===== src/rtl/level_sequencer_pkg.sv =====
// Shared definitions for the level sequencer: FSM state encoding and default sizing constants.
// The LEVEL_SEQ_LOOP_EN build option is consumed by level_sequencer.sv.
package level_sequencer_pkg;

    // NOTE: all four encodings are named, so an out-of-range state can only come from upset/X; the FSM default still recovers it.
    typedef enum logic [1:0] {
        IDLE   = 2'd0,
        PLAY   = 2'd1,
        GAP    = 2'd2,
        FINISH = 2'd3
    } state_e;

    localparam int DEF_NUM_LEVELS      = 4;
    localparam int DEF_SEL_W           = 2;
    localparam int DEF_NOTES_PER_LEVEL = 16;
    localparam int DEF_GAP_TICKS       = 8;

endpackage


===== src/rtl/level_sequencer_rise_edge.sv =====
// Rising-edge detector for an already-synchronised level input; one pulse per low-to-high transition.
module rise_edge (
    input  logic clk,
    input  logic rst,
    input  logic d,
    output logic pulse
);

    logic d_q;

    // NOTE: sequential state is updated with <= so every flop samples pre-edge values regardless of block order.
    always_ff @(posedge clk or posedge rst) begin
        if (rst) begin
            d_q <= 1'b0;
        end else begin
            d_q <= d;
        end
    end

    assign pulse = d & ~d_q;

endmodule


===== src/rtl/level_sequencer.sv =====
// Level sequencer: walks the melody levels, counts notes, inserts inter-level gaps, flags completion.
// Build option: define LEVEL_SEQ_LOOP_EN to wrap from the last level back to level 0 instead of finishing.
module level_sequencer
    import level_sequencer_pkg::*;
#(
    parameter int NUM_LEVELS      = DEF_NUM_LEVELS,
    parameter int SEL_W           = DEF_SEL_W,
    parameter int NOTES_PER_LEVEL = DEF_NOTES_PER_LEVEL,
    parameter int GAP_TICKS       = DEF_GAP_TICKS
) (
    input  logic                               clk,
    input  logic                               rst,
    input  logic                               start,
    input  logic                               skip,
    input  logic                               note_tick,
    output logic [SEL_W-1:0]                   sel,
    output logic                               play_en,
    output logic [$clog2(NOTES_PER_LEVEL)-1:0] note_idx,
    output logic                               level_done,
    output logic                               all_done
);

    localparam int NOTE_W = $clog2(NOTES_PER_LEVEL);
    localparam int GAP_W  = $clog2(GAP_TICKS + 1);

    localparam logic [NOTE_W-1:0] NOTE_LAST = NOTE_W'(NOTES_PER_LEVEL - 1);
    localparam logic [SEL_W-1:0]  SEL_LAST  = SEL_W'(NUM_LEVELS - 1);
    localparam logic [GAP_W-1:0]  GAP_LAST  = GAP_W'(GAP_TICKS);

    state_e              state_q,      state_d;
    logic [SEL_W-1:0]    sel_q,        sel_d;
    logic                play_en_q,    play_en_d;
    logic [NOTE_W-1:0]   note_idx_q,   note_idx_d;
    logic                level_done_q, level_done_d;
    logic                all_done_q,   all_done_d;
    logic [GAP_W-1:0]    gap_cnt_q,    gap_cnt_d;
    logic                start_rise;
    logic [SEL_W-1:0]    sel_next;

    rise_edge u_start_edge (
        .clk   (clk),
        .rst   (rst),
        .d     (start),
        .pulse (start_rise)
    );

    // Wrap keeps sel inside the level range even in the looping build.
    assign sel_next = (sel_q == SEL_LAST) ? '0 : sel_q + SEL_W'(1);

    always_comb begin
        // NOTE: every variable gets a default before the case so no path can infer a latch.
        state_d      = state_q;
        sel_d        = sel_q;
        play_en_d    = play_en_q;
        note_idx_d   = note_idx_q;
        level_done_d = 1'b0;
        all_done_d   = all_done_q;
        gap_cnt_d    = gap_cnt_q;

        case (state_q)
            IDLE, FINISH: begin
                if (start_rise) begin
                    state_d    = PLAY;
                    sel_d      = '0;
                    note_idx_d = '0;
                    play_en_d  = 1'b1;
                    all_done_d = 1'b0;
                end
            end

            PLAY: begin
                if (skip || (note_tick && note_idx_q == NOTE_LAST)) begin
                    level_done_d = 1'b1;
                    play_en_d    = 1'b0;
                    note_idx_d   = '0;
                    gap_cnt_d    = '0;
`ifdef LEVEL_SEQ_LOOP_EN
                    state_d      = GAP;
`else
                    if (sel_q == SEL_LAST) begin
                        state_d    = FINISH;
                        all_done_d = 1'b1;
                    end else begin
                        state_d    = GAP;
                    end
`endif
                end else if (note_tick) begin
                    note_idx_d = note_idx_q + NOTE_W'(1);
                end
            end

            GAP: begin
                play_en_d = 1'b0;
                if (note_tick) begin
                    gap_cnt_d = gap_cnt_q + GAP_W'(1);
                    if (gap_cnt_d == GAP_LAST) begin
                        state_d    = PLAY;
                        sel_d      = sel_next;
                        note_idx_d = '0;
                        play_en_d  = 1'b1;
                        gap_cnt_d  = '0;
                    end
                end
            end

            default: begin
                state_d    = IDLE;
                sel_d      = '0;
                play_en_d  = 1'b0;
                note_idx_d = '0;
                all_done_d = 1'b0;
                gap_cnt_d  = '0;
            end
        endcase
    end

    // NOTE: every register, counters included, is cleared by rst so nothing from an interrupted game survives.
    always_ff @(posedge clk or posedge rst) begin
        if (rst) begin
            state_q      <= IDLE;
            sel_q        <= '0;
            play_en_q    <= 1'b0;
            note_idx_q   <= '0;
            level_done_q <= 1'b0;
            all_done_q   <= 1'b0;
            gap_cnt_q    <= '0;
        end else begin
            state_q      <= state_d;
            sel_q        <= sel_d;
            play_en_q    <= play_en_d;
            note_idx_q   <= note_idx_d;
            level_done_q <= level_done_d;
            all_done_q   <= all_done_d;
            gap_cnt_q    <= gap_cnt_d;
        end
    end

    assign sel        = sel_q;
    assign play_en    = play_en_q;
    assign note_idx   = note_idx_q;
    assign level_done = level_done_q;
    assign all_done   = all_done_q;

endmodule


===== config.mk =====
export PLATFORM = ihp-sg13g2
export DESIGN_NAME = level_sequencer
export DESIGN_NICKNAME = d
export VERILOG_FILES = /design/src/rtl/level_sequencer_pkg.sv /design/src/rtl/level_sequencer_rise_edge.sv /design/src/rtl/level_sequencer.sv
export SDC_FILE = /design/constraint.sdc
export NUM_CORES = 1
export LEC_CHECK = 0
export ABC_AREA = 1
export BUFFER_PORTS_ARGS = -buffer_cell sg13g2_buf_2
export CAP_MARGIN = 20
export CELL_PAD_IN_SITES_DETAIL_PLACEMENT = 1
export CELL_PAD_IN_SITES_GLOBAL_PLACEMENT = 2
export CORE_MARGIN = 20
export CORE_UTILIZATION = 38
export DETAILED_ROUTE_END_ITERATION = 10
export PLACE_DENSITY_LB_ADDON = 0.1
export SYNTH_ARGS = -nofsm -noshare
export SYNTH_HDL_FRONTEND = slang
export SYNTH_SLANG_ARGS = --single-unit

===== constraint.sdc =====
create_clock -name clk -period 1.33 [get_ports clk]
set_input_delay 0 -clock clk [delete_from_list [all_inputs] [get_ports clk]]
set_output_delay 0 -clock clk [all_outputs]
set_load 0.02 [all_outputs]

==> results of run 1 <==
[worst paths after layout]
kind	slack, ps	cells after the start	to	startpoint
max in group asynchronous	980	3	note_idx[2]	rst
setup / recovery	310	8	sel[1]	state_q[1]
hold reg to reg	300	2	all_done	all_done
setup reg to reg	310	8	sel[1]	state_q[1]
min in group asynchronous	60	2	sel[1]	rst
hold / removal	40	3	gap_cnt_q[0]	note_tick
[registers in the layout, summed over array words and instances, names as in the netlist]
signal            count
play_en               1
gap_cnt_q             4
sel                   2
all_done              1
state_q               2
u_start_edge.d_q      1
level_done            1
note_idx              4
[layout make-up]
class | instances | area, um2 | share of cell area (%)
clock buffer | 5 | 45.36 | 2.508
inverter | 17 | 107.1 | 5.918
multi-input combinational | 82 | 723.9 | 40.02
sequential | 16 | 783.8 | 43.33
timing repair buffer | 16 | 148.8 | 8.225
[power groups by stage]
stage	clock network (mW)	logic, mW	registers, mW
after CTS	0.180	0.606	0.927
after floorplan	0	0.390	0.964
after global placement	0	0.590	0.932
after global routing	0.199	0.680	0.938
final	0.177	0.586	0.924
after detailed placement	0	0.599	0.935
[stage by stage]
| stage | cells | setup WS (ps) | area [um2] |
|---|---|---|---|
| after floorplan | 115 | 414.1 | 1615 |
| after global placement | 130 | 334.2 | 1747 |
| after detailed placement | 130 | 305.2 | 1747 |
| after CTS | 136 | 284.3 | 1809 |
| after global routing | 136 | 188.6 | 1809 |
| final | 136 | 310.1 | 1809 |
[worst max-delay path, stage by stage, from the launching register on]
cell and delay, ps:
dfrbpq_1 220, inv_2 50, nor2_2 160, nor3_2 100, inv_2 50, nand2_1 90, nor2_1 110, nand2_1 80
nand2_1 40
[logic make-up (layout without fill, tap and decap cells)]
logic type | after synthesis | after routing | share of synthesized area (%)
AND/OR/NAND/NOR | 71 | 71 | 37.98
buffers and inverters | 17 | 38 | 6.629
flip-flops | 16 | 16 | 48.54
AO/OA/AOI/OAI | 10 | 10 | 5.955
XOR/XNOR | 1 | 1 | 0.8989
[routing by layer]
| layer | global-route usage (%) | vias to the layer above | wire length (um) |
|---|---|---|---|
| Metal2 | 10.90 | 305 | 1549 |
| Metal3 | 6.341 | 4 | 1265 |
| Metal5 | 0 | - | 0 |
| Metal4 | 0 | 0 | 12 |
| Metal1 | - | 414 | - |
[Yosys cell counts (all sizes together)]
library cell / n
inv: 17
dfrbpq: 16
a21oi: 6
nor3: 4
nand4: 2
o21ai: 4
nand3b: 1
xnor2: 1
nand2: 38
nor2: 14
nor2b: 4
nand3: 7
nand2b: 1
[cells in the final DEF (no fill, tap or decap), drive strengths merged]
cell | Yosys | final
xnor2 | 1 | 1
o21ai | 4 | 4
a21oi | 6 | 6
nor2b | 4 | 4
dlygate4sd3 | 0 | 1
nand3b | 1 | 1
nand4 | 2 | 2
dfrbpq | 16 | 16
nand2b | 1 | 1
inv | 17 | 17
nor3 | 4 | 4
nand3 | 7 | 7
nor2 | 14 | 14
nand2 | 38 | 38
buf | 0 | 20
==> summary.md, run 1 <==
| Metric | Value |
|---|---|
| RSZ-0062 raised after global routing | `no` |
| Taps Inserted | `0` |
| Status | `complete, no violations` |
| Cell variety after synth | `20` |
| # diodes | `0` |
| Drt pass-1 iters | `3` |
| Clock network power share | `10.5%` |
| CP Launch Type | `flop` |
| Initial antenna violation count | `0` |
| Achievable Freq | `980.5 MHz` |
| Final nets | `143` |
| Post-DRT Antenna Nets | `0` |
| P_sw | `0.5565 mW` |
| Crit end category | `flop` |
| Post-Syn Area | `1615 um2` |
| Max-slew violations | `0` |
| Core Footprint | `3919 um2` |
| Endpoints failing hold | `0` |
| Relative slew slack | `91.66%` |
| Number of max-cap violations | `0` |
| Gr usage total | `4.155%` |
| Row count | `16` |
| Static Leak | `127.1 nW` |
| Tcrit/Tclk final | `76.68%` |
| Largest net degree at the start of global routing | `9` |
| Hold buffer count at cts | `1` |
| Syn Nets | `120` |
| CTS resizes | `0` |
| CTS tree | `done` |
| Clk slew on worst S/H paths | `50 ps` |
| Wire per inst | `20.78 um` |
| Synthesized instance count | `115` |
| Internal power | `1.130 mW` |
| CTS Sinks | `16` |
| Worst min path class | `in -> reg` |
| Flop pwr share | `54.8%` |
| Root Buffer | `buf_2` |
| Fill cells | `286` |
| H-tree depth | `2` |
| Area contributors post-synth | `dfrbpq_1 (49%), nand2_1 (15%), nor2_1 (4.5%), inv_1 (4.4%), nand3_1 (3.9%)` |
| Actual slew at the worst max-slew pin | `209.1 ps` |
| Worst-Skew Late Latency | `180 ps` |
| Share of the synthesized area in the top cell type | `48.54%` |
| TritonCTS buffer count | `5` |
| Critical path peak fanout | `8` |
| Die area | `11060 um2` |
| Clock Path Buffers | `2` |
| Input/output buffers | `13` |
| Setup Skew | `4.513 ps` |
| DRT iter0 DRCs | `14` |
| Switch share | `32.99%` |
| Vias per cell | `5.316` |
| Combinational cell fraction of total power | `34.7%` |
| Synth area leader | `dfrbpq_1` |
| PD cells | `932.4 nW/um2` |
| Setup_tns | `0 ps` |
| Hold slack | `40.16 ps` |
| Die Width | `105.2 um` |
| Final Core Density | `46.16%` |
| GP Congestion | `0.4739` |
| Crit Path Class | `reg -> reg` |
| Max-fanout violation count | `0` |
| Seq/Total Area, Yosys | `48.54%` |
| Worst Path Arrival | `1090 ps` |
| First-pass GRT wire length | `4924 um` |
| DRT Wirelength | `2826 um` |
| Initial Util | `41.20%` |
| Synthesis-to-layout area growth | `12.02%` |
| Total Power | `1.687 mW` |
| Vias in the first global route | `842` |
| Via count | `723` |
| Post-CTS Setup Bufs | `0` |
| Dpl hpwl | `2322 um` |
| CP required | `1400 ps` |
| Share of layout cells above drive strength 1 | `26.47%` |
| Final setup fails | `0` |
| Grt ovf | `0` |
| Yosys Warn Count | `1` |
| Drc violations | `0` |
| I/O pin count | `14` |
| Die Height | `105.2 um` |
| Worst VDD drop | `6718 uV` |
| Syn avg cell area | `14.04 um2` |
| Flops & latches, synth | `16` |
| Minimum clock period | `1020 ps` |
Power figures use the tool's default switching activity.
==> run 2, diff against run 1 <==
CORE_UTILIZATION = 32   (was 38)
clock period = 0.9 ns   (was 1.33 ns; I/O delays follow)
==> run 2 against run 1 <==
  * The run now ends with negative setup slack unresolved
  * Count of clock-buffer cells in the layout increased by 3
  * Total power increased by 79%
  * Largest power group unchanged
  * Largest cell class unchanged
  * Combinational power increased by 110%
==> summary.md, run 2 (synthesized netlist as in run 1, its figures left out) <==
| Metric | Value |
|---|---|
| Row count | `18 (+2)` |
| Die area | `12330 um2 (+11%)` |
| Metal3 routed WL | `1420 um (+12%)` |
| R2R Path End | `note_idx[0]` |
| Crit Path Class | `reg -> reg` |
| Vias in the first global route | `947 (+12%)` |
| Setup slack after layout | `-37.30 ps (-347.4 ps)` |
| Flop2flop setup slack | `-40 ps (-350 ps)` |
| Crit end category | `flop` |
| Post-DRT Antenna Nets | `0 (unchanged)` |
| Worst min path class | `in -> reg` |
| Clk slew on worst S/H paths | `40 ps (about the same)` |
| Die Width | `111.0 um (+5.6%)` |
| Most frequent cells in the layout | `buf_1 (37), nand2_2 (20), nand2_1 (18)` |
| WHS Path Cells | `4 (+1)` |
| Largest net degree at the start of global routing | `9 (unchanged)` |
| H-tree depth | `2 (unchanged)` |
| Fill cells | `367 (+28%)` |
| DRT iter0 DRCs | `24 (+10)` |
| Dpl hpwl | `2608 um (+12%)` |
| Gr usage total | `4.240% (+0.085 points)` |
| RSZ-0062 raised after global routing | `yes` |
| Static Leak | `154.0 nW (+21%)` |
| Final Core Density | `46.11% (-0.050 points)` |
| I/O pin count | `14 (unchanged)` |
| Achievable Freq | `1067 MHz (+8.8%)` |
| Grt ovf | `0 (unchanged)` |
| Worst-Skew Late Latency | `190 ps (about the same)` |
| PD cells | `1362 nW/um2 (+46%)` |
| DRT Wirelength | `3461 um (+22%)` |
| Worst r2r src | `state_q[0]` |
| CP required | `980 ps (-420 ps)` |
| TritonCTS buffer count | `5 (unchanged)` |
| GP Congestion | `0.4836 (+2.0%)` |
| Number of max-cap violations | `0 (unchanged)` |
| Metal2 WL | `2036 um (+31%)` |
| Share of layout cells above drive strength 1 | `36.78% (+10 points)` |
| Via count | `869 (+20%)` |
| Clock Path Buffers | `2 (unchanged)` |
| Final setup fails | `7 (+7)` |
| Crit path from | `state_q[0]` |
| Setup Skew | `3.956 ps (-0.5567 ps)` |
| Initial antenna violation count | `0 (unchanged)` |
| Most common cell after layout, fill and taps aside | `buf_1` |
| Finished Layout Cells | `174 (+28%)` |
| Tcrit/Tclk final | `104.1% (+27 points)` |
| Hold EP | `gap_cnt_q[0]` |
| Root Buffer | `buf_4` |
| Taps Inserted | `0 (unchanged)` |
| Core Footprint | `4801 um2 (+23%)` |
| FF-to-FF path depth | `8 (unchanged)` |
| Max-fanout violation count | `0 (unchanged)` |
| Die Height | `111.0 um (+5.6%)` |
| Wire per inst | `19.89 um (-4.3%)` |
| Actual slew at the worst max-slew pin | `233.2 ps (+24.12 ps)` |
| Final nets | `178 (+24%)` |
| Worst VDD drop | `11440 uV (+70%)` |
| Initial Util | `33.64% (-7.6 points)` |
| Metal4 Routed Length | `4 um (-67%)` |
| Total Power | `3.015 mW (+79%)` |
| First-pass GRT wire length | `5601 um (+14%)` |
| Vias per cell | `4.994 (-6.1%)` |
| Critical path peak fanout | `4 (-4)` |
| Drt pass-1 iters | `3 (unchanged)` |
| Drc violations | `0 (unchanged)` |
| # diodes | `0 (unchanged)` |
| Max-slew violations | `0 (unchanged)` |
| Status | `finished with violations` |
| Input/output buffers | `13 (unchanged)` |
| Placed insts | `157 (+21%)` |
| Violated checks | `negative setup slack` |
| HP Start | `note_tick` |
| Minimum clock period | `937.3 ps (-82.60 ps)` |
| Worst Path Arrival | `1010 ps (-80 ps)` |
| Synthesis-to-layout area growth | `37.08%` |
| Endpoints failing hold | `0 (unchanged)` |
| CTS tree | `done` |
| Relative slew slack | `90.70% (-0.96 points)` |
| CTS Sinks | `16 (unchanged)` |
| CP Launch Type | `flop` |
run 2: worst max-delay path: stages, from the launching register on:
cell      delay [ps]
dfrbpq_2         210
inv_4             30
nor2_2           100
inv_4             50
buf_1             80
nor3_2            90
nand2b_2         150
nand2_2           60
nand2_2           30
run 2: how the worst max path moves through the flow:
stage | to | depth (start not counted)
4_1_cts | note_idx[0] | 7
2_1_floorplan | gap_cnt_q[1] | 7
5_1_grt | note_idx[2] | 9
6_report | note_idx[0] | 8
3_5_place_dp | note_idx[0] | 8
3_3_place_gp | note_idx[1] | 8
run 2: timing repair:
action,4_1_cts,5_1_grt
setup buffers,8,4
hold endpoints to repair,1,0
gates resized for setup,13,11
hold buffers,1,0
pin swaps,7,8
setup endpoints to repair,13,15
run 2: cell type report:
class	count	area (um2)	share of cell area [%]
Sequential cell	16	794.7	35.90
Multi-Input combinational cell	82	792.9	35.82
Timing Repair Buffer	51	422.8	19.10
Inverter	17	108.9	4.918
Clock buffer	8	94.35	4.262
run 2: power by group:
part / total, mW / internal, mW / switching, mW
Clock: 0.434 / 0.241 / 0.193
Combinational: 1.22 / 0.490 / 0.729
Sequential: 1.36 / 1.27 / 0.0878
Total: 3.02 / 2.01 / 1.01
run 2: metal layers:
layer | share of wire [%] | vias to the layer above | global-route usage (%)
Metal5 | 0 | - | 0
Metal1 | - | 489 | -
Metal3 | 41 | 2 | 6.075
Metal2 | 59 | 378 | 11.64
Metal4 | 0.12 | 0 | 0
run 2: stage by stage:
stage          cell area [um2]  setup slack, ps  setup TNS (ps)  hold slack [ps]
2_1_floorplan             1618            4.999               0            32.23
3_3_place_gp              1963           -19.44          -50.53            97.83
3_5_place_dp              1963           -50.79          -157.4            98.11
4_1_cts                   2174           -29.82          -103.8            139.5
5_1_grt                   2214           -123.0           -1130            144.3
6_report                  2214           -37.30          -179.0            131.6
==> run 3, diff against run 2 <==
ABC_AREA = 0   (was 1)
CORE_UTILIZATION = 33   (was 32)
==> run 3 against run 2 <==
  * The flow still finishes with violations (negative setup slack)
  * Worst hold slack got worse by 32 ps
  * Non-clock buffer count decreased by 2
  * Fmax decreased by 1.6%
  * Largest cell class unchanged
  * Worst setup slack got worse by 16 ps
  * Combinational power shrank 12%
  * Final area is 3.4% lower
  * Critical path depth decreased by 3
  * Cell count is 11% lower
  * Synthesized cell count shrank 14%
  * Count of clock-buffer cells in the layout did not move
  * Via count up 3.1%
  * Critical endpoint is now note_idx[2]
  * Synthesized area up 0.67%
==> summary.md, run 3 <==
| Metric | Value |
|---|---|
| Status | `finished with violations` |
| Violated checks | `negative setup slack` |
| Tcrit/Tclk final | `105.9% (+1.7 points)` |
| Core Footprint | `4473 um2 (-6.8%)` |
| Initial antenna violation count | `0 (unchanged)` |
| Input/output buffers | `13 (unchanged)` |
| Largest net degree at the start of global routing | `9 (unchanged)` |
| Share of the synthesized area in the top cell type | `48.22% (-0.32 points)` |
| Vias per cell | `5.818 (+16%)` |
| Flop2flop setup slack | `-50 ps (-20 ps)` |
| TritonCTS buffer count | `5 (unchanged)` |
| Yosys Warn Count | `1 (unchanged)` |
| CP max stage cell | `dfrbpq_2` |
| Flops & latches, synth | `16 (unchanged)` |
| Drt pass-1 iters | `4 (+1)` |
| Crit path cell chain | `buf_2, nand2b_1, or3_1, and2_1, a21o_1` |
| Syn avg cell area | `16.42 um2 (+17%)` |
| Dominant synthesized flop cell | `dfrbpq_1` |
| Achievable Freq | `1050 MHz (-1.6%)` |
| I/O pin count | `14 (unchanged)` |
| Crit-path max cell delay | `210 ps (about the same)` |
| Number of max-cap violations | `0 (unchanged)` |
| Root Buffer | `buf_4` |
| DRT iter0 DRCs | `44 (+83%)` |
| Most frequent cells in the layout | `buf_1 (26), buf_2 (24), inv_1 (9), dfrbpq_1 (9), o21ai_1 (8)` |
| First-pass GRT wire length | `5788 um (+3.3%)` |
| Cell variety after synth | `25 (+25%)` |
| Most common cell after layout, fill and taps aside | `buf_1` |
| Seq/Total Area, Yosys | `48.22% (-0.32 points)` |
| Minimum clock period | `952.8 ps (+15.51 ps)` |
| Worst r2r src | `state_q[0]` |
| Gr usage total | `4.357% (+0.12 points)` |
| Max-fanout violation count | `0 (unchanged)` |
| CP Launch Type | `flop` |
| Post-DRT Antenna Nets | `0 (unchanged)` |
| Synthesis-to-layout area growth | `31.59%` |
| Vias in the first global route | `943 (-0.42%)` |
| Endpoints failing hold | `0 (unchanged)` |
| CTS tree | `done` |
| Worst Path Arrival | `1020 ps (about the same)` |
| Worst-Skew Late Latency | `190 ps (about the same)` |
| Max-slew violations | `0 (unchanged)` |
| Crit Path Class | `reg -> reg` |
| Post-Syn Area | `1626 um2 (+0.67%)` |
| Share of layout cells above drive strength 1 | `30.52% (-6.3 points)` |
| Most instantiated cells after synthesis | `dfrbpq_1 (16), inv_1 (9), a21oi_1 (8), o21ai_1 (8), nand3_1 (7)` |
| Delay-heaviest family, CP | `simple AND/OR/NAND/NOR gates` |
| Initial Util | `36.35% (+2.7 points)` |
| Setup Skew | `3.939 ps (-0.01723 ps)` |
| Post-DP Area | `1909 um2 (-2.8%)` |
| Synthesized instance count | `99 (-14%)` |
| H-tree depth | `2 (unchanged)` |
| CP required | `970 ps (about the same)` |
| Crit end category | `flop` |
| Die Width | `110.2 um (-0.76%)` |
| Synth area leader | `dfrbpq_1` |
| Area contributors post-synth | `dfrbpq_1 (48%), a21oi_1 (4.5%), mux2_1 (4.5%), o21ai_1 (4.5%), nand3_1 (3.9%)` |
| Dpl hpwl | `2787 um (+6.9%)` |
| Final nets | `158 (-11%)` |
| Wire per inst | `24.29 um (+22%)` |
| Clock Path Buffers | `2 (unchanged)` |
| PD cells | `1314 nW/um2 (-3.6%)` |
| RSZ-0062 raised after global routing | `yes` |
| Static Leak | `139.3 nW (-9.5%)` |
| CTS Sinks | `16 (unchanged)` |
| Critical path peak fanout | `5 (+1)` |
| Design Area, Final | `2139 um2 (-3.4%)` |
| HP Start | `skip` |
| Grt ovf | `0 (unchanged)` |
| Clk slew on worst S/H paths | `40 ps (about the same)` |
| Taps Inserted | `0 (unchanged)` |
| Drc violations | `0 (unchanged)` |
| Most frequent cell after synthesis | `dfrbpq_1` |
| DRT Wirelength | `3741 um (+8.1%)` |
| Die area | `12140 um2 (-1.5%)` |
| Actual slew at the worst max-slew pin | `255.3 ps (+22.07 ps)` |
| Crit path from | `state_q[0]` |
| Final setup fails | `6 (-1)` |
| Setup_tns | `-196.8 ps (-17.79 ps)` |
| Relative slew slack | `89.82% (-0.88 points)` |
| Syn Nets | `104 (-13%)` |
| Worst VDD drop | `11630 uV (+1.6%)` |
| Die Height | `110.2 um (-0.76%)` |
| Via count | `896 (+3.1%)` |
| WP buf/inv | `1 (-2)` |
| Row count | `17 (-1)` |
| # diodes | `0 (unchanged)` |
| Worst min path class | `in -> reg` |
| GP Congestion | `0.4707 (-2.7%)` |
| Setup slack after layout | `-52.81 ps (-15.51 ps)` |
-- run 3: changes by cell type in the layout (fill, tap and decap cells not counted), moves of 6 or more --
cell | previous run | this run
nor2_1 | 9 | 3
nand2_2 | 20 | 1
buf_1 | 37 | 26
buf_2 | 15 | 24
nand2_1 | 18 | 5
-- run 3: worst paths after layout --
kind / endpoint / cells after the start
max: note_idx[2] / 5
min: gap_cnt_q[0] / 4
max reg2reg: note_idx[2] / 5
min reg2reg: play_en / 2
max in group asynchronous: note_idx[2] / 3
min in group asynchronous: state_q[1] / 3
-- run 3: metrics by stage --
stage                     cells  setup slack (ps)  utilization (%)  power, mW  hold WS, ps
after global routing        154            -100.4            47.83      2.987        95.69
after global placement      137            -113.3            42.68      2.203        96.83
final                       154            -52.81            47.83      2.810        99.75
after CTS                   152            -31.74            46.77      2.728        85.27
after detailed placement    137            -95.97            42.68      2.212        98.15
after floorplan              99            -2.425                -      1.912        32.23
-- run 3: repair_timing --
action                                 in CTS  in global routing
hold buffers                                1                  0
setup endpoints to repair                  13                 15
resized for setup                           4                 12
pin swaps                                   5                 10
endpoints found under the hold margin       1                  0
setup buffers                               6                  3
-- run 3: cell families (layout without fill, tap and decap cells) --
family          Yosys count  count (layout)  synth area share (%)
simple gates             41              41                 23.89
compound gates           24              24                 14.84
flops                    16              16                 48.22
buf+inv                  11              66                 5.916
mux                       4               4                 4.465
xor+xnor                  3               3                 2.679
-- run 3: report_power, final --
part | switching, mW | internal, mW
Clock | 0.182 | 0.241
Sequential | 0.0916 | 1.23
Combinational | 0.556 | 0.510
-- run 3: worst min-delay path, cell delays in order --
cell,delay (ps)
buf_2,80
nand2_1,60
a21oi_1,80
nor3_1,40
-- run 3: layout make-up --
type                            count  area [um2]
Fill cell                         332        2333
Clock buffer                        8       94.35
Inverter                            9       48.99
Sequential cell                    16       796.5
Multi-Input combinational cell     72       774.7
Timing Repair Buffer               49       424.6
-- run 3: layer usage --
| layer | vias up | routed length, um | GRT usage (%) |
|---|---|---|---|
| Metal1 | 470 | - | - |
| Metal4 | 0 | 24 | 0 |
| Metal2 | 420 | 2112 | 10.96 |
| Metal3 | 6 | 1603 | 6.973 |
| Metal5 | - | 0 | 0 |
